$ cat src/rtl/an_vector_encoder.sv
// AN-code vector encoder: cw = A * msg, one lane per clock, valid/ready on both sides.
// Define AN_SELFCHECK_EN to add a residue re-check of each written codeword (+1 cycle latency).
module an_vector_encoder #(
    parameter int LANES = 10,
    parameter int MSG_W = 24,
    parameter int CW_W  = 29,
    parameter int A     = 59
) (
    input  logic                   clk,
    input  logic                   rst,
    input  logic                   in_valid,
    output logic                   in_ready,
    input  logic [LANES*MSG_W-1:0] msg_in,
    output logic                   out_valid,
    input  logic                   out_ready,
    output logic [LANES*CW_W-1:0]  cw_out,
    output logic [LANES-1:0]       ovf_out,
    output logic                   selfcheck_err
);
    localparam int PW    = MSG_W + 6;
    localparam int CNT_W = $clog2(LANES + 1);
    localparam logic [CNT_W-1:0] LAST_LANE = CNT_W'(LANES - 1);
    localparam logic [5:0]       A_BITS    = 6'(A);

    typedef enum logic [1:0] {IDLE, ENCODE, HOLD} state_t;

    state_t                 state_reg;
    logic [CNT_W-1:0]       cnt_reg;
    logic [LANES*MSG_W-1:0] msg_reg;
    logic [LANES*CW_W-1:0]  cw_reg;
    logic [LANES-1:0]       ovf_reg;
    logic                   in_ready_reg;
    logic                   out_valid_reg;

    logic [CNT_W-1:0] lane_idx;
    logic [MSG_W-1:0] lane_msg;
    logic [PW-1:0]    msg_ext;
    logic [PW-1:0]    term [6];
    logic [PW-1:0]    prod;
    logic [PW-CW_W:0] prod_top;
    logic             lane_ovf;

    // The extra self-check cycle leaves cnt_reg at LANES; clamp so the lane read stays in range.
    assign lane_idx = (cnt_reg <= LAST_LANE) ? cnt_reg : '0;
    assign lane_msg = msg_reg[int'(lane_idx)*MSG_W +: MSG_W];
    assign msg_ext  = {{(PW-MSG_W){lane_msg[MSG_W-1]}}, lane_msg};

    genvar gi;
    generate
        for (gi = 0; gi < 6; gi++) begin : g_term
            assign term[gi] = A_BITS[gi] ? (msg_ext << gi) : '0;
        end
    endgenerate

    always_comb begin
        prod = '0;
        for (int i = 0; i < 6; i++) begin
            prod = prod + term[i];
        end
    end

    assign prod_top = prod[PW-1:CW_W-1];
    assign lane_ovf = !((&prod_top) || !(|prod_top));

`ifdef AN_SELFCHECK_EN
    localparam int NCH = CW_W / 6 + 1;
    localparam logic [CNT_W-1:0] LANES_C = CNT_W'(LANES);

    function automatic int pow2_mod(input int e);
        int r;
        r = 1 % A;
        for (int k = 0; k < e; k++) begin
            r = (r * 2) % A;
        end
        return r;
    endfunction

    localparam logic [15:0] SIGN_RES = 16'(pow2_mod(CW_W));

    logic [CNT_W-1:0] chk_lane_reg;
    logic             chk_valid_reg;
    logic             err_reg;
    logic [CW_W-1:0]  chk_cw;
    logic [NCH*6-1:0] chk_pad;
    logic [15:0]      fold_term [NCH];
    logic [15:0]      fold_sum;
    logic [15:0]      res_u;
    logic             residue_bad;

    assign chk_cw  = cw_reg[int'(chk_lane_reg)*CW_W +: CW_W];
    assign chk_pad = {{(NCH*6-CW_W){1'b0}}, chk_cw};

    // Fold 6-bit chunks by their weight 2^(6i) mod A, then finish with a small constant modulo.
    generate
        for (gi = 0; gi < NCH; gi++) begin : g_fold
            localparam logic [15:0] WEIGHT = 16'(pow2_mod(6 * gi));
            assign fold_term[gi] = 16'(chk_pad[6*gi +: 6]) * WEIGHT;
        end
    endgenerate

    always_comb begin
        fold_sum = '0;
        for (int i = 0; i < NCH; i++) begin
            fold_sum = fold_sum + fold_term[i];
        end
    end

    // Signed value = u - 2^CW_W*sign, so a multiple of A needs u == sign*(2^CW_W mod A).
    assign res_u       = fold_sum % 16'(A);
    assign residue_bad = (res_u != (chk_cw[CW_W-1] ? SIGN_RES : 16'd0)) && !ovf_reg[chk_lane_reg];
    assign selfcheck_err = err_reg;
`else
    assign selfcheck_err = 1'b0;
`endif

    always_ff @(posedge clk) begin
        if (!rst) begin
            state_reg     <= IDLE;
            cnt_reg       <= '0;
            msg_reg       <= '0;
            cw_reg        <= '0;
            ovf_reg       <= '0;
            in_ready_reg  <= 1'b1;
            out_valid_reg <= 1'b0;
`ifdef AN_SELFCHECK_EN
            chk_lane_reg  <= '0;
            chk_valid_reg <= 1'b0;
            err_reg       <= 1'b0;
`endif
        end else begin
`ifdef AN_SELFCHECK_EN
            if (chk_valid_reg && residue_bad) begin
                err_reg <= 1'b1;
            end
`endif
            case (state_reg)
                IDLE: begin
                    if (in_valid) begin
                        msg_reg      <= msg_in;
                        ovf_reg      <= '0;
                        cnt_reg      <= '0;
                        in_ready_reg <= 1'b0;
                        state_reg    <= ENCODE;
`ifdef AN_SELFCHECK_EN
                        err_reg      <= 1'b0;
`endif
                    end
                end
                ENCODE: begin
`ifdef AN_SELFCHECK_EN
                    if (cnt_reg != LANES_C) begin
                        cw_reg[int'(cnt_reg)*CW_W +: CW_W] <= prod[CW_W-1:0];
                        ovf_reg[cnt_reg] <= lane_ovf;
                        chk_lane_reg     <= cnt_reg;
                        chk_valid_reg    <= 1'b1;
                        cnt_reg          <= cnt_reg + 1'b1;
                    end else begin
                        chk_valid_reg <= 1'b0;
                        out_valid_reg <= 1'b1;
                        state_reg     <= HOLD;
                    end
`else
                    cw_reg[int'(cnt_reg)*CW_W +: CW_W] <= prod[CW_W-1:0];
                    ovf_reg[cnt_reg] <= lane_ovf;
                    cnt_reg          <= cnt_reg + 1'b1;
                    if (cnt_reg == LAST_LANE) begin
                        out_valid_reg <= 1'b1;
                        state_reg     <= HOLD;
                    end
`endif
                end
                HOLD: begin
                    if (out_ready) begin
                        out_valid_reg <= 1'b0;
                        in_ready_reg  <= 1'b1;
                        state_reg     <= IDLE;
                    end
                end
                default: state_reg <= IDLE;
            endcase
        end
    end

    assign in_ready  = in_ready_reg;
    assign out_valid = out_valid_reg;
    assign cw_out    = cw_reg;
    assign ovf_out   = ovf_reg;
endmodule

$ cat config.mk
export PLATFORM = ihp-sg13g2
export DESIGN_NAME = an_vector_encoder
export DESIGN_NICKNAME = d
export VERILOG_FILES = /design/src/rtl/an_vector_encoder.sv
export SDC_FILE = /design/constraint.sdc
export NUM_CORES = 1
export LEC_CHECK = 0
export BUFFER_PORTS_ARGS = -buffer_cell sg13g2_buf_2
export CAP_MARGIN = 5
export CELL_PAD_IN_SITES_DETAIL_PLACEMENT = 1
export CELL_PAD_IN_SITES_GLOBAL_PLACEMENT = 1
export CORE_ASPECT_RATIO = 1.75
export CORE_MARGIN = 18
export CORE_UTILIZATION = 41
export DETAILED_ROUTE_END_ITERATION = 10
export GPL_TIMING_DRIVEN = 0
export HOLD_SLACK_MARGIN = 0.08
export PLACE_DENSITY_LB_ADDON = 0.1
export SYNTH_ARGS = -nofsm -noshare
export SYNTH_HDL_FRONTEND = slang
export SYNTH_SLANG_ARGS = --single-unit
$ cat constraint.sdc
create_clock -name clk -period 3.9 [get_ports clk]
set_input_delay 0 -clock clk [delete_from_list [all_inputs] [get_ports clk]]
set_output_delay 0 -clock clk [all_outputs]
set_load 0.02 [all_outputs]
$ cat ihp-sg13g2_excerpts/config.mk
# Excerpt of ihp-sg13g2/config.mk
# The design's config.mk overrides what is set with ?=.
export DONT_USE_CELLS += \
sg13g2_lgcp_1 \
sg13g2_sighold \
sg13g2_slgcp_1 \
sg13g2_dfrbp_2
export IO_PLACER_V ?= Metal2
export IO_PLACER_H ?= Metal3
export CORE_MARGIN ?= 17.5
export PLACE_DENSITY ?= 0.65
export MIN_ROUTING_LAYER    ?= Metal2
export MAX_ROUTING_LAYER    ?= Metal5
$ cat ihp-sg13g2_excerpts/tech.lef
# Excerpt of ihp-sg13g2/lef/sg13g2_tech.lef
LAYER Metal2
  TYPE ROUTING ;
  DIRECTION VERTICAL ;
  PITCH 0.48 ;
  WIDTH 0.20 ;
END Metal2
LAYER Metal3
  TYPE ROUTING ;
  DIRECTION HORIZONTAL ;
  PITCH 0.42 ;
  WIDTH 0.20 ;
END Metal3
LAYER Metal4
  TYPE ROUTING ;
  DIRECTION VERTICAL ;
  PITCH 0.48 ;
  WIDTH 0.20 ;
END Metal4
LAYER Metal5
  TYPE ROUTING ;
  DIRECTION HORIZONTAL ;
  PITCH 0.42 ;
  WIDTH 0.20 ;
END Metal5
# Excerpt of ihp-sg13g2/lef/sg13g2_stdcell.lef
SITE CoreSite
  CLASS CORE ;
  SIZE 0.48 BY 3.78 ;
END CoreSite
$ cat ihp-sg13g2_excerpts/setRC.tcl
# Excerpt of ihp-sg13g2/setRC.tcl
# kohm/um and pF/um, for estimates until the routed wires are extracted.
set_layer_rc -layer Metal2 -resistance 2.53519E-03 -capacitance 1.69121E-04
set_layer_rc -layer Metal3 -resistance 1.54329E-03 -capacitance 1.82832E-04
set_layer_rc -layer Metal4 -resistance 6.31424E-04 -capacitance 1.66454E-04
set_layer_rc -layer Metal5 -resistance 6.84051E-04 -capacitance 8.57431E-05
set_wire_rc -signal -resistance 2.07259E-03 -capacitance 1.73072E-04
set_wire_rc -clock -resistance 2.48603E-03 -capacitance 1.44812E-04
$ cat ihp-sg13g2_excerpts/cells.lib
/* Excerpt of the cell library that the flow read, with its values unchanged. It holds, for a
   selection of cell families, the type with the most instances after synthesis of run 1. It also
   covers part of the worst setup path after synthesis of run 1. Delay tables are given for some
   arcs of that path, cut to the rows and columns near its slews and loads. Of an arc's conditions,
   only those that set its delay on the path are kept. The other tables are samples, cut to their
   first index points. Other cells, attributes and tables are omitted. */
/* ihp-sg13g2/lib/sg13g2_stdcell_typ_1p20V_25C.lib */
library (sg13g2_stdcell_typ_1p20V_25C) {
  delay_model : table_lookup;
  capacitive_load_unit (1,pf);
  leakage_power_unit : "1pW";
  time_unit : "1ns";
  voltage_unit : "1V";
  input_threshold_pct_fall : 50;
  input_threshold_pct_rise : 50;
  nom_temperature : 25;
  nom_voltage : 1.2;
  output_threshold_pct_fall : 50;
  output_threshold_pct_rise : 50;
  slew_lower_threshold_pct_fall : 20;
  slew_lower_threshold_pct_rise : 20;
  slew_upper_threshold_pct_fall : 80;
  slew_upper_threshold_pct_rise : 80;
  operating_conditions (sg13g2_stdcell_typ_1p20V_25C) {
    process : 1;
    temperature : 25;
    voltage : 1.2;
  }
  power_lut_template (POWER_7x7ds1) {
    variable_1 : input_transition_time;
    variable_2 : total_output_net_capacitance;
  }
  lu_table_template (TIMING_DELAY_7x7ds1) {
    variable_1 : input_net_transition;
    variable_2 : total_output_net_capacitance;
  }
  power_lut_template (passive_POWER_7x1ds1) {
    variable_1 : input_transition_time;
  }
  cell (sg13g2_a21oi_1) {
    area : 9.072;
    cell_leakage_power : 114.477;
    pin (Y) {
      direction : "output";
      function : "!((A1*A2)+B1)";
      max_capacitance : 0.3;
    }
    pin (A1) {
      direction : "input";
      capacitance : 0.00301392;
    }
    pin (A2) {
      direction : "input";
      capacitance : 0.00304949;
    }
    pin (B1) {
      direction : "input";
      capacitance : 0.00287829;
    }
  }
  cell (sg13g2_a221oi_1) {
    area : 14.5152;
    pin (Y) {
      direction : "output";
      function : "!((A1*A2)+(B1*B2)+C1)";
      max_capacitance : 0.3;
      timing () {
        related_pin : "A1";
        timing_sense : negative_unate;
        timing_type : combinational;
        when : "(A2 * !B1 * !B2 * !C1)";
        cell_fall (TIMING_DELAY_7x7ds1) {
          index_1 ("0.0186, 0.0966");
          index_2 ("0.001, 0.0234");
          values ( \
            "0.0513112, 0.151401", \
            "0.0874307, 0.193523" \
          );
        }
      }
    }
    pin (A1) {
      direction : "input";
      capacitance : 0.00296655;
    }
    pin (A2) {
      direction : "input";
      capacitance : 0.00300247;
    }
    pin (B1) {
      direction : "input";
      capacitance : 0.00292453;
    }
    pin (B2) {
      direction : "input";
      capacitance : 0.00302059;
    }
    pin (C1) {
      direction : "input";
      capacitance : 0.0028559;
    }
  }
  cell (sg13g2_and2_1) {
    area : 9.072;
    cell_leakage_power : 137.61;
    pin (X) {
      direction : "output";
      function : "(A*B)";
      max_capacitance : 0.3;
      internal_power () {
        related_pin : "B";
        rise_power (POWER_7x7ds1) {
          index_1 ("0.0186, 0.0966, 0.174");
          index_2 ("0.001, 0.0234, 0.039");
          values ( \
            "0.00794628, 0.00835555, 0.00835794", \
            "0.00769558, 0.00806195, 0.00815991", \
            "0.00764991, 0.00795531, 0.00799066" \
          );
        }
      }
    }
    pin (A) {
      direction : "input";
      capacitance : 0.00254256;
    }
    pin (B) {
      direction : "input";
      capacitance : 0.00253612;
    }
  }
  cell (sg13g2_and3_2) {
    area : 12.7008;
    pin (X) {
      direction : "output";
      function : "(A*B*C)";
      max_capacitance : 0.6;
      timing () {
        related_pin : "C";
        timing_sense : positive_unate;
        timing_type : combinational;
        cell_fall (TIMING_DELAY_7x7ds1) {
          index_1 ("0.0966, 0.174, 0.3294");
          index_2 ("0.001, 0.0468, 0.078");
          values ( \
            "0.122864, 0.19063, 0.226637", \
            "0.15307, 0.222733, 0.258793", \
            "0.198512, 0.272088, 0.308413" \
          );
        }
      }
    }
    pin (A) {
      direction : "input";
      capacitance : 0.00255446;
    }
    pin (B) {
      direction : "input";
      capacitance : 0.00252396;
    }
    pin (C) {
      direction : "input";
      capacitance : 0.00252784;
    }
  }
  cell (sg13g2_buf_2) {
    area : 9.072;
    pin (X) {
      direction : "output";
      function : "A";
      max_capacitance : 0.6;
      timing () {
        related_pin : "A";
        timing_sense : positive_unate;
        timing_type : combinational;
        cell_rise (TIMING_DELAY_7x7ds1) {
          index_1 ("0.0966, 0.174");
          index_2 ("0.001, 0.0468");
          values ( \
            "0.0935084, 0.164723", \
            "0.117733, 0.190429" \
          );
        }
      }
    }
    pin (A) {
      direction : "input";
      capacitance : 0.00261926;
    }
  }
  cell (sg13g2_dfrbpq_1) {
    area : 48.9888;
    cell_leakage_power : 510.516;
    pin (Q) {
      direction : "output";
      function : "IQ";
      max_capacitance : 0.3;
    }
    pin (CLK) {
      direction : "input";
      capacitance : 0.00276968;
      internal_power () {
        rise_power (passive_POWER_7x1ds1) {
          index_1 ("0.0186, 0.0966, 0.174");
          values ( \
            "0.0110468, 0.0106605, 0.0106869" \
          );
        }
      }
    }
    pin (D) {
      direction : "input";
      capacitance : 0.00141962;
    }
    pin (RESET_B) {
      direction : "input";
      capacitance : 0.00508666;
    }
    ff (IQ,IQN) {
      clear : "RESET_B'";
      clocked_on : "CLK";
      next_state : "D";
    }
  }
  cell (sg13g2_mux2_1) {
    area : 18.144;
    pin (X) {
      direction : "output";
      function : "(!S*A0)+(S*A1)";
      max_capacitance : 0.3;
      timing () {
        related_pin : "S";
        timing_sense : negative_unate;
        timing_type : combinational;
        when : "(A0 * !A1)";
        cell_fall (TIMING_DELAY_7x7ds1) {
          index_1 ("0.0186, 0.0966");
          index_2 ("0.001, 0.0234, 0.039");
          values ( \
            "0.138607, 0.204684, 0.240811", \
            "0.171992, 0.237997, 0.274246" \
          );
        }
      }
    }
    pin (A0) {
      direction : "input";
      capacitance : 0.00278055;
    }
    pin (A1) {
      direction : "input";
      capacitance : 0.00288461;
    }
    pin (S) {
      direction : "input";
      capacitance : 0.00505031;
    }
  }
  cell (sg13g2_nand3_1) {
    area : 9.072;
    pin (Y) {
      direction : "output";
      function : "!(A*B*C)";
      max_capacitance : 0.3;
      timing () {
        related_pin : "A";
        timing_sense : negative_unate;
        timing_type : combinational;
        cell_fall (TIMING_DELAY_7x7ds1) {
          index_1 ("0.0186, 0.0966, 0.174");
          index_2 ("0.001, 0.0234, 0.039");
          values ( \
            "0.0439296, 0.180243, 0.273306", \
            "0.0694206, 0.217081, 0.310674", \
            "0.0856332, 0.252329, 0.347774" \
          );
        }
      }
    }
    pin (A) {
      direction : "input";
      capacitance : 0.00287977;
    }
    pin (B) {
      direction : "input";
      capacitance : 0.00300949;
    }
    pin (C) {
      direction : "input";
      capacitance : 0.00297917;
    }
  }
  cell (sg13g2_nor2_1) {
    area : 7.2576;
    cell_leakage_power : 82.9235;
    pin (Y) {
      direction : "output";
      function : "!(A+B)";
      max_capacitance : 0.3;
    }
    pin (A) {
      direction : "input";
      capacitance : 0.00304068;
    }
    pin (B) {
      direction : "input";
      capacitance : 0.00291906;
    }
  }
  cell (sg13g2_nor4_2) {
    area : 21.7728;
    pin (Y) {
      direction : "output";
      function : "!(A+B+C+D)";
      max_capacitance : 0.6;
      timing () {
        related_pin : "A";
        timing_sense : negative_unate;
        timing_type : combinational;
        cell_rise (TIMING_DELAY_7x7ds1) {
          index_1 ("0.0186, 0.0966");
          index_2 ("0.001, 0.0468");
          values ( \
            "0.111204, 0.386114", \
            "0.13666, 0.41212" \
          );
        }
      }
    }
    pin (A) {
      direction : "input";
      capacitance : 0.00575888;
    }
    pin (B) {
      direction : "input";
      capacitance : 0.00571716;
    }
    pin (C) {
      direction : "input";
      capacitance : 0.00567206;
    }
    pin (D) {
      direction : "input";
      capacitance : 0.00553397;
    }
  }
  cell (sg13g2_o21ai_1) {
    area : 9.072;
    pin (Y) {
      direction : "output";
      function : "!((A1+A2)*B1)";
      max_capacitance : 0.3;
      timing () {
        related_pin : "A1";
        timing_sense : negative_unate;
        timing_type : combinational;
        cell_fall (TIMING_DELAY_7x7ds1) {
          index_1 ("0.0186, 0.0966");
          index_2 ("0.001, 0.0234");
          values ( \
            "0.0463427, 0.141384", \
            "0.0732122, 0.176555" \
          );
        }
      }
    }
    pin (A1) {
      direction : "input";
      capacitance : 0.00337155;
    }
    pin (A2) {
      direction : "input";
      capacitance : 0.0033406;
    }
    pin (B1) {
      direction : "input";
      capacitance : 0.00320963;
    }
  }
}
## Word level (Yosys, flattened, before mapping)

Cells that the tools add are included.

| operators by class | value |
|---|---|
| add/subtract/negate cells | 6 |
| multiply operators | 2 |
| order comparisons | 3 |
| equality and inequality tests | 6 |
| shifts and indexed selects | 3 |
| multiplexer cells | 19 |
| reductions and logical operators | 15 |

Operators by type and width:

| cell | number |
|---|---|
| bitwise mux 290 bit | 1 |
| variable shift 29 x 33 -> 290 bit, first input constant | 1 |
| indexed part select 29 x 33 -> 290 bit | 1 |
| indexed part select 240 x 10 -> 24 bit | 1 |
| negator 9 -> 33 bit | 1 |
| adder 29 x 29 -> 30 bit | 1 |
| adder 28 x 28 -> 29 bit | 1 |
| adder 26 x 27 -> 28 bit | 1 |
| adder 24 x 25 -> 26 bit | 1 |
| one-hot mux 10 bit (2 select lines) | 1 |
| bitwise mux 10 bit | 1 |
| two-way mux 10 bit | 1 |
| multiplier 4 x 5 -> 9 bit, second input constant | 1 |
| AND reduction 3 bit | 3 |
| two-way mux 4 bit | 2 |
| one-hot mux 4 bit (2 select lines) | 1 |
| multiplier 4 x 2 -> 6 bit, second input constant | 1 |
| two-way mux 2 bit | 3 |
| inequality test 2 bit, second input constant | 3 |
| one-hot mux 2 bit (3 select lines) | 1 |
| AND reduction 2 bit | 3 |
| nonzero test 2 bit | 3 |
| less-than comparator 4 x 5 -> 1 bit, second input constant | 1 |
| two-way mux 1 bit | 5 |
| 13 further kinds | 15 |

| word-level totals | value |
|---|---|
| bits in registers | 548 |
| bits of input ports | 244 |
| output and inout port bits | 303 |
| word-level logic and storage cells | 61 |

## Depth between registers and ports, before layout

Gate-level depths: netlist of run 1.

| logic depth | value |
|---|---|
| depth after elaboration | 14 |
| mapped depth | 30 |
| gate-level depth less buffers | 18 |

## Least setup slack after synthesis of run 1

No wires, ideal clock.

| timing | value |
|---|---|
| path type | register -> register |
| start | register cnt_reg[0] |
| end | register ovf_reg[8], in the netlist ovf_out[8] |
| library setup time | 123 ps |
| data arrival time | 3104 ps |
| required time | 3777 ps |
| setup slack | 673 ps |
| stages on the path, launching flop included | 27 |
| buffers on the path | 9 |
| period minus slack after synthesis | 3227 ps |
| cells stage by stage | dfrbpq_1 > buf_4 > buf_8 > buf_8 > mux2_1 > a221oi_1 > buf_2 > a221oi_1 > buf_1 > o21ai_1 > and4_1 > buf_1 > nand4_1 > a21oi_1 > xor2_1 > and3_2 > a21o_1 > a221oi_1 > nand3_1 > buf_4 > a21o_1 > nor4_2 > nor4_2 > buf_4 > a221oi_1 > buf_4 > o21ai_1 |

| on the way | value |
|---|---|
| cells in the longest elaborated chain, start to end | 14 |
| elaborated cells on any way between the ends | 20 |
| classes of those cells | 4 x add/sub; 1 x mul; 3 x order compare; 1 x shift; 5 x mux; 6 x reduce/logical |

RTL lines:

| what | RTL line | source |
|---|---|---|
| start: declaration | 28 | `logic [CNT_W-1:0] cnt_reg;` |
| start signal: assignment | 165 | `cnt_reg <= cnt_reg + 1'b1;` |
| less-or-equal comparator 4 bit | 44 | `assign lane_idx = (cnt_reg <= LAST_LANE) ? cnt_reg : '0;` |
| two-way mux 4 bit | 44 |  |
| multiplier 4 x 2 -> 6 bit | 45 | `assign lane_msg = msg_reg[int'(lane_idx)*MSG_W +: MSG_W];` |
| indexed part select 240 x 10 -> 24 bit | 45 |  |
| adder 24 x 25 -> 26 bit | 58 | `prod = prod + term[i];` |
| adder 26 x 27 -> 28 bit | 58 |  |
| adder 28 x 28 -> 29 bit | 58 |  |
| adder 29 x 29 -> 30 bit | 58 |  |
| OR reduction 2 bit | 63 | `assign lane_ovf = !((&prod_top) \|\| !(\|prod_top));` |
| zero test 1 bit | 63 |  |
| logical OR 1 bit | 63 |  |
| zero test 1 bit | 63 |  |
| bitwise mux 10 bit * | 164 | `ovf_reg[cnt_reg] <= lane_ovf;` |
| one-hot mux 10 bit (2 select lines) * | 136 | `case (state_reg)` |
| end signal: indexed assignment | 164 |  |
| end: declaration | 31 | `logic [LANES-1:0] ovf_reg;` |

Mark *: on every way between the ends. The rest lies on a longest branch, timed or not.
A chain may end at the register's enable or synchronous reset.

## Worst setup path in the final report of run 1

| timing | value |
|---|---|
| start | register cnt_reg[0] |
| end | register ovf_reg[6], in the netlist ovf_out[6] |

The elaborated chain is that of the path after synthesis.

## The excerpt's cells in the synthesized netlist of run 1

Instances and area:

| library cell | number | area of all instances (um^2) |
|---|---|---|
| dfrbpq_1 | 548 | 26845.9 |
| nor2_1 | 377 | 2736.1 |
| and2_1 | 339 | 3075.4 |
| a21oi_1 | 309 | 2803.2 |
| mux2_1 | 288 | 5225.5 |
| o21ai_1 | 240 | 2177.3 |
| nand3_1 | 137 | 1242.9 |
| buf_2 | 72 | 653.2 |
| a221oi_1 | 45 | 653.2 |
| nor4_2 | 6 | 130.6 |
| and3_2 | 2 | 25.4 |
| types not in the excerpt (32) | 1218 | 12558.8 |
| total | 3581 | 58127.5 |

## Worst setup path after synthesis of run 1, arc by arc

No wires, ideal clock.

| launch | value |
|---|---|
| path type | register -> register |
| launch clock arrival | 0.0000 ns |

Arcs:

| library cell | pins | edges | input slew (ns) | output load (pF) | arc delay (ns) | arrival at the output (ns) |
|---|---|---|---|---|---|---|
| dfrbpq_1 | CLK to Q | rise to rise | 0.0000 | 0.0039 | 0.1557 | 0.1557 |
| buf_4 | A to X | rise to rise | 0.0281 | 0.0174 | 0.0894 | 0.2450 |
| buf_8 | A to X | rise to rise | 0.0351 | 0.0472 | 0.0820 | 0.3271 |
| buf_8 | A to X | rise to rise | 0.0374 | 0.0445 | 0.0820 | 0.4091 |
| mux2_1 | S to X | rise to fall | 0.0362 | 0.0030 | 0.1519 | 0.5610 |
| a221oi_1 | A2 to Y | fall to rise | 0.0353 | 0.0027 | 0.1399 | 0.7009 |
| buf_2 | A to X | rise to rise | 0.1040 | 0.0114 | 0.1120 | 0.8129 |
| a221oi_1 | A1 to Y | rise to fall | 0.0384 | 0.0022 | 0.0661 | 0.8790 |
| buf_1 | A to X | fall to fall | 0.0638 | 0.0151 | 0.1070 | 0.9860 |
| o21ai_1 | A1 to Y | fall to rise | 0.0564 | 0.0025 | 0.0915 | 1.0775 |
| and4_1 | C to X | rise to rise | 0.0696 | 0.0023 | 0.1590 | 1.2365 |
| buf_1 | A to X | rise to rise | 0.0363 | 0.0088 | 0.0801 | 1.3166 |
| [3 not listed] | n/a | n/a | n/a | n/a | n/a | n/a |
| and3_2 | C to X | fall to fall | 0.1117 | 0.0058 | 0.1358 | 1.8175 |
| a21o_1 | A2 to X | fall to fall | 0.0285 | 0.0060 | 0.1190 | 1.9365 |
| a221oi_1 | B2 to Y | fall to rise | 0.0367 | 0.0082 | 0.1781 | 2.1146 |
| nand3_1 | A to Y | rise to fall | 0.1708 | 0.0036 | 0.1038 | 2.2184 |
| buf_4 | A to X | fall to fall | 0.0796 | 0.0172 | 0.1031 | 2.3215 |
| a21o_1 | A1 to X | fall to fall | 0.0301 | 0.0116 | 0.1268 | 2.4482 |
| nor4_2 | A to Y | fall to rise | 0.0530 | 0.0057 | 0.1507 | 2.5989 |
| nor4_2 | C to Y | rise to fall | 0.1136 | 0.0036 | 0.0641 | 2.6630 |
| buf_4 | A to X | fall to fall | 0.0378 | 0.0331 | 0.0940 | 2.7570 |
| a221oi_1 | B2 to Y | fall to rise | 0.0402 | 0.0039 | 0.1409 | 2.8979 |
| buf_4 | A to X | rise to rise | 0.1187 | 0.0314 | 0.1464 | 3.0443 |
| o21ai_1 | A1 to Y | rise to fall | 0.0515 | 0.0014 | 0.0596 | 3.1039 |

| at the end point | value |
|---|---|
| data arrival time | 3.1039 ns |
| required time | 3.7769 ns |
| setup slack | 0.6730 ns |

==> metrics, run 1 <==
RSZ-0062 raised after global routing true; Fmax achieved 238.7 MHz; Remaining Overflow, GRT 0; HPWL Detailed 176000 um; Post-synth top flop dfrbpq_1; Synth Cell Area 0.05813 mm^2; Core Region 0.1407 mm^2; Metal3 Wirelength 81760 um; Setup WS pre-CTS -2.343 ns; kind of critical path reg2reg; I/O Buffers 544; wire per inst 40.88 um; vias in the first global route 33860; synth unique cells 43; Die Width 320.6 um; max-fanout violation count 1; commonest non-fill, non-tap cell in the layout buf_2; hold slack 0.2819 ns; Worst Tran Pin Value 0.7076 ns; clock skew 0.01483 ns; Routed Metal4 length 27640 um; VDD IR max 9.997 mV; largest net degree at the start of global routing 17; DRC errors left 0; Post-Syn Instances 3581; Die Y 534.1 um; CP max stage cell mux2_2; Routability Congestion 0.5412; post-route setup slack -0.2900 ns; I/O pin cnt 547; post-synthesis sequential area ratio 46.18%; CTS tree done; max incr delay on CP 0.23 ns; wire length on Metal2 117000 um; share of cells above drive strength 1 20.75%; hold crit path type reg2reg; final core occ 58.61%; GR Util All Layers 16.77%; Final #Nets 5777; Arrival @ worst endpoint 4.39 ns; CTS clk-pin slew, worst paths 0.03 ns; die area 0.1713 mm^2; status complete, but fails checks; Rel. slew slack 71.78%; vias 34280; ANT nets after route 0; crit path time final 4.190 ns; Clock Latency Late Sink 0.35 ns; Avg Cell Area, Syn 16.23 um^2; drt total wl 226700 um; CTS Root Cell buf_16; Final Hold Fails 0; Final Max Slew Viols 0; failing checks max-fanout violations, negative setup slack; vias per cell 6.183; Clock Sink Count 548; Max-Cap Viols 0; Num CTS Buffers 86; Power Density 233.2 mW/mm^2; synthesis warning total 1; Starting Density 41.31%; crit path max fanout 8; max FFs per register 290; startpoint type of the worst setup path flip-flop; Critical Path Sink Type flip-flop; Tap Count 0; 1st-pass router iterations 5; Cell Rows 131; first-pass GRT wire length 309900 um; most frequent cells in the layout 668 x buf_2, 586 x buf_1, 548 x tiehi; Worst EP required 4.10 ns; drt initial violations 2754; Final Cycle Share 107.4%; initial antenna violation count 4; P_leak 3.729 uW; Clock Tree Buf Depth 3; H-tree levels 4; final setup fails 136; Synth Register Bits 548; Area growth, synth to finish 41.88%
## critical path: cells and delay by family, from the launching register on
kind	cells	cell delay (ns)
DFF	1	0.21
and+or+nand+nor	8	0.81
buffers and inverters	21	1.76
muxes	1	0.23
AOI/OAI and AO/OA	7	1.01
## layout make-up
type | count | area, um^2
Antenna cell | 1 | 5.443
Buffer | 393 | 4342
Clock buffer | 97 | 4400
Clock inverter | 1 | 10.89
Fill cell | 9275 | 58240
Inverter | 50 | 275.8
Multi-Input combinational cell | 2575 | 27680
Sequential cell | 548 | 26850
Tie cell | 549 | 3984
Timing Repair Buffer | 1330 | 14930
## layer usage
layer / part of all wire (%) / global-route usage, % / up-vias
Metal4: 12 / 5.715 / 36
Metal1: - / - / 16090
Metal3: 36 / 21.17 / 1524
Metal2: 52 / 42.92 / 16630
Metal5: 0.10 / 0 / -
## synthesized netlist by cell type (all sizes together) (18+ instances only)
library cell    n  area, um^2
nand3         137        1243
a21o           47       596.9
o21ai         240        2177
and4           19       275.8
nand2b         79       722.1
nor2          380        2769
mux2          289        5245
nand4          42       457.2
a221oi         45       653.2
nand2         245        1796
xnor2          83        1205
nor4           18       261.3
a21oi         315        2890
inv            50       274.0
and2          339        3075
and3           22       279.4
nor2b          18       170.6
mux4           18       685.8
a22oi          60       650.9
nor3           91       840.1
buf           406        3961
or2            35       317.5
dfrbpq        548       26850
## timing repair
| item | 4_1_cts | 5_1_grt |
|---|---|---|
| setup buffers | 208 | 78 |
| resized for setup | 350 | 168 |
| hold endpoints to repair | 255 | 0 |
| pin swaps | 110 | 128 |
| hold buffers | 244 | 0 |
| endpoints found under the setup margin | 279 | 206 |
## where the power goes
part / switching, uW / total [uW] / internal, uW
sequential: 97.7 / 8000 / 7900
clock: 1920 / 5530 / 3610
combinational: 3020 / 5700 / 2680
## through the flow
step                      total power [uW]  TNS (ns)  area, um^2  instances
after floorplan                      10480         0       62100       4128
after global placement               11750    -46.24       67030       4672
final                                19230    -22.56       82470       5544
after detailed placement             12000   -385.38       69020       4945
after CTS                            18390    -17.31       80880       5476
after global routing                 19780    -62.40       82470       5543
## worst paths after layout
check,start,endpoint,slack (ns),cells after the start
setup / recovery,cnt_reg[0],ovf_out[6],-0.29,37
hold / removal,cw_out[200],cw_out[200],0.28,2
setup reg to reg,cnt_reg[0],ovf_out[6],-0.29,37
hold reg to reg,cw_out[200],cw_out[200],0.28,2
## kinds of logic after synthesis
family,share of synthesized area (%)
flip-flops,46.18
AND/OR/NAND/NOR,21.89
AO/OA/AOI/OAI,11.99
XOR/XNOR,2.422
multiplexers,10.20
other,0.02497
buffers and inverters,7.285
(Power assumes the default switching activity.)
==> inputs of run 2 (changes only) <==
--- a/config.mk
+++ b/config.mk
@@ -18,2 +18,3 @@
 export PLACE_DENSITY_LB_ADDON = 0.1
+export SKIP_CTS_REPAIR_TIMING = 1
 export SYNTH_ARGS = -nofsm -noshare
==> constraint.sdc (replaced) <==
create_clock -name clk -period 3.9 [get_ports clk]
set_input_delay 0.585 -clock clk [delete_from_list [all_inputs] [get_ports clk]]
set_output_delay 0.585 -clock clk [all_outputs]
set_load 0.02 [all_outputs]
==> metrics, run 2 (same netlist as run 1, synthesis figures left out) <==
status complete, but fails checks (unchanged); failing checks max-fanout violations, negative setup slack (unchanged); crit path max fanout 8 (unchanged); Arrival @ worst endpoint 4.46 ns (was 4.39 ns); drt initial violations 2761 (was 2754); final setup fails 124 (was 136); crit path time final 4.238 ns (was 4.190 ns); area occupied by multi-input gates 0.02754 mm^2 (was 0.02768 mm^2); vias per cell 6.208 (was 6.183); Tap Count 0 (unchanged); I/O pin cnt 547 (unchanged); GR Util All Layers 15.53% (was 16.77%); VDD IR max 6.593 mV (was 9.997 mV); Clock Sink Count 548 (unchanged); Routability Congestion 0.5412 (unchanged); CTS Root Cell buf_16 (unchanged); CTS tree done (unchanged); Final #Nets 5441 (was 5777); Power Density 242.6 mW/mm^2 (was 233.2 mW/mm^2); post-route cell area 0.07709 mm^2 (was 0.08247 mm^2); Clock Tree Buf Depth 3 (unchanged); initial antenna violation count 8 (was 4); hold crit path type reg2reg (unchanged); FF+latch area 0.02685 mm^2 (about the same); Die Width 320.6 um (unchanged); Overall Power 18700 uW (was 19230 uW); RSZ-0062 raised after global routing true (unchanged); max incr delay on CP 0.34 ns (was 0.23 ns); DRC errors left 0 (unchanged); vias in the first global route 31320 (was 33860); Worst EP required 4.12 ns (was 4.10 ns); HPWL Detailed 176000 um (unchanged); post-route setup slack -0.3377 ns (was -0.2900 ns); Final Max Slew Viols 0 (unchanged); Starting Density 41.31% (unchanged); Fmax achieved 236.0 MHz (was 238.7 MHz); r2r setup slk -0.34 ns (was -0.29 ns); share of cells above drive strength 1 20.72% (was 20.75%); Final Cycle Share 108.7% (was 107.4%); Cell Rows 131 (unchanged); filler cell count 9523 (was 9275); Final Hold Fails 0 (unchanged); Num CTS Buffers 86 (unchanged); CTS clk-pin slew, worst paths 0.03 ns (about the same); most frequent cell on the critical path buf_8; H-tree levels 4 (unchanged); max-fanout violation count 2 (was 1); largest net degree at the start of global routing 17 (unchanged); P_leak 4.004 uW (was 3.729 uW); I/O Buffers 544 (unchanged); first-pass GRT wire length 285200 um (was 309900 um); commonest non-fill, non-tap cell in the layout buf_2 (unchanged); startpoint type of the worst setup path flip-flop (unchanged); drt total wl 212700 um (was 226700 um); Area growth, synth to finish 32.61% (was 41.88%); Clock Latency Late Sink 0.35 ns (about the same); Remaining Overflow, GRT 0 (unchanged); CP max stage cell a221oi_1 (was mux2_2); Max-Cap Viols 0 (unchanged); Die Y 534.1 um (unchanged); ANT nets after route 0 (unchanged); Worst Tran Pin Value 0.7123 ns (was 0.7076 ns); max FFs per register 290 (unchanged); Rel. slew slack 71.59% (was 71.78%); Area after DPL 0.06902 mm^2 (unchanged); Core Region 0.1407 mm^2 (unchanged); vias 32360 (was 34280); most frequent cells in the layout 654 x buf_2, 548 x tiehi, 545 x dfrbpq_1 (was 668 x buf_2, 586 x buf_1, 548 x tiehi); die area 0.1713 mm^2 (unchanged); Critical Path Sink Type flip-flop (unchanged); wire per inst 40.80 um (was 40.88 um); 1st-pass router iterations 5 (unchanged); clock skew 0.01195 ns (was 0.01483 ns); kind of critical path reg2reg (unchanged)
## run 2: worst paths after layout
check | start | endpoint | cells past startpoint
setup reg to reg | cnt_reg[0] | cw_out[288] | 29
hold / removal | cw_out[200] | cw_out[200] | 2
setup / recovery | cnt_reg[0] | cw_out[288] | 29
hold reg to reg | cw_out[200] | cw_out[200] | 2
## run 2: report_power, final
part           internal (uW)  switching [uW]  total [uW]
clock                   3610            1910        5520
sequential              7900            93.8        8000
combinational           2340            2840        5180
## run 2: metal layers
layer   GRT usage, %  vias up  wire length, um
Metal1             -    15390                -
Metal2         40.74    15610           112600
Metal3         20.31     1334            78960
Metal4         3.408       33            21010
Metal5             0        -               90
## run 2: critical path: cells and delay by family (launching register included)
family	cells	cell delay, ns
AOI/OAI and AO/OA	9	1.41
buffers and inverters	12	1.13
and+or+nand+nor	6	0.90
muxes	2	0.42
DFF	1	0.22
## run 2: cell type report
cell class              instances  share of cell area [%]
inverters                      50                  0.3578
clock inverters                 1                 0.01412
tie cells                     549                   5.169
diodes                          6                 0.04237
clock buffers                  97                   5.708
multi-input cells            2575                   35.72
flip-flops and latches        548                   34.83
plain buffers                 400                   5.505
repair buffers                987                   12.65
## run 2: stage by stage
step	setup TNS [ns]	setup WS [ns]	std cells	util, %	hold slack, ns
after floorplan	0	0.6730	4128	-	0.3257
after global placement	-46.24	-0.6719	4672	47.64	0.2747
after detailed placement	-385.38	-2.343	4945	49.05	0.2794
after CTS	-390.42	-2.385	5043	52.18	0.2858
after global routing	-68.40	-0.6214	5207	54.76	0.3003
final	-22.28	-0.3377	5213	54.78	0.2818
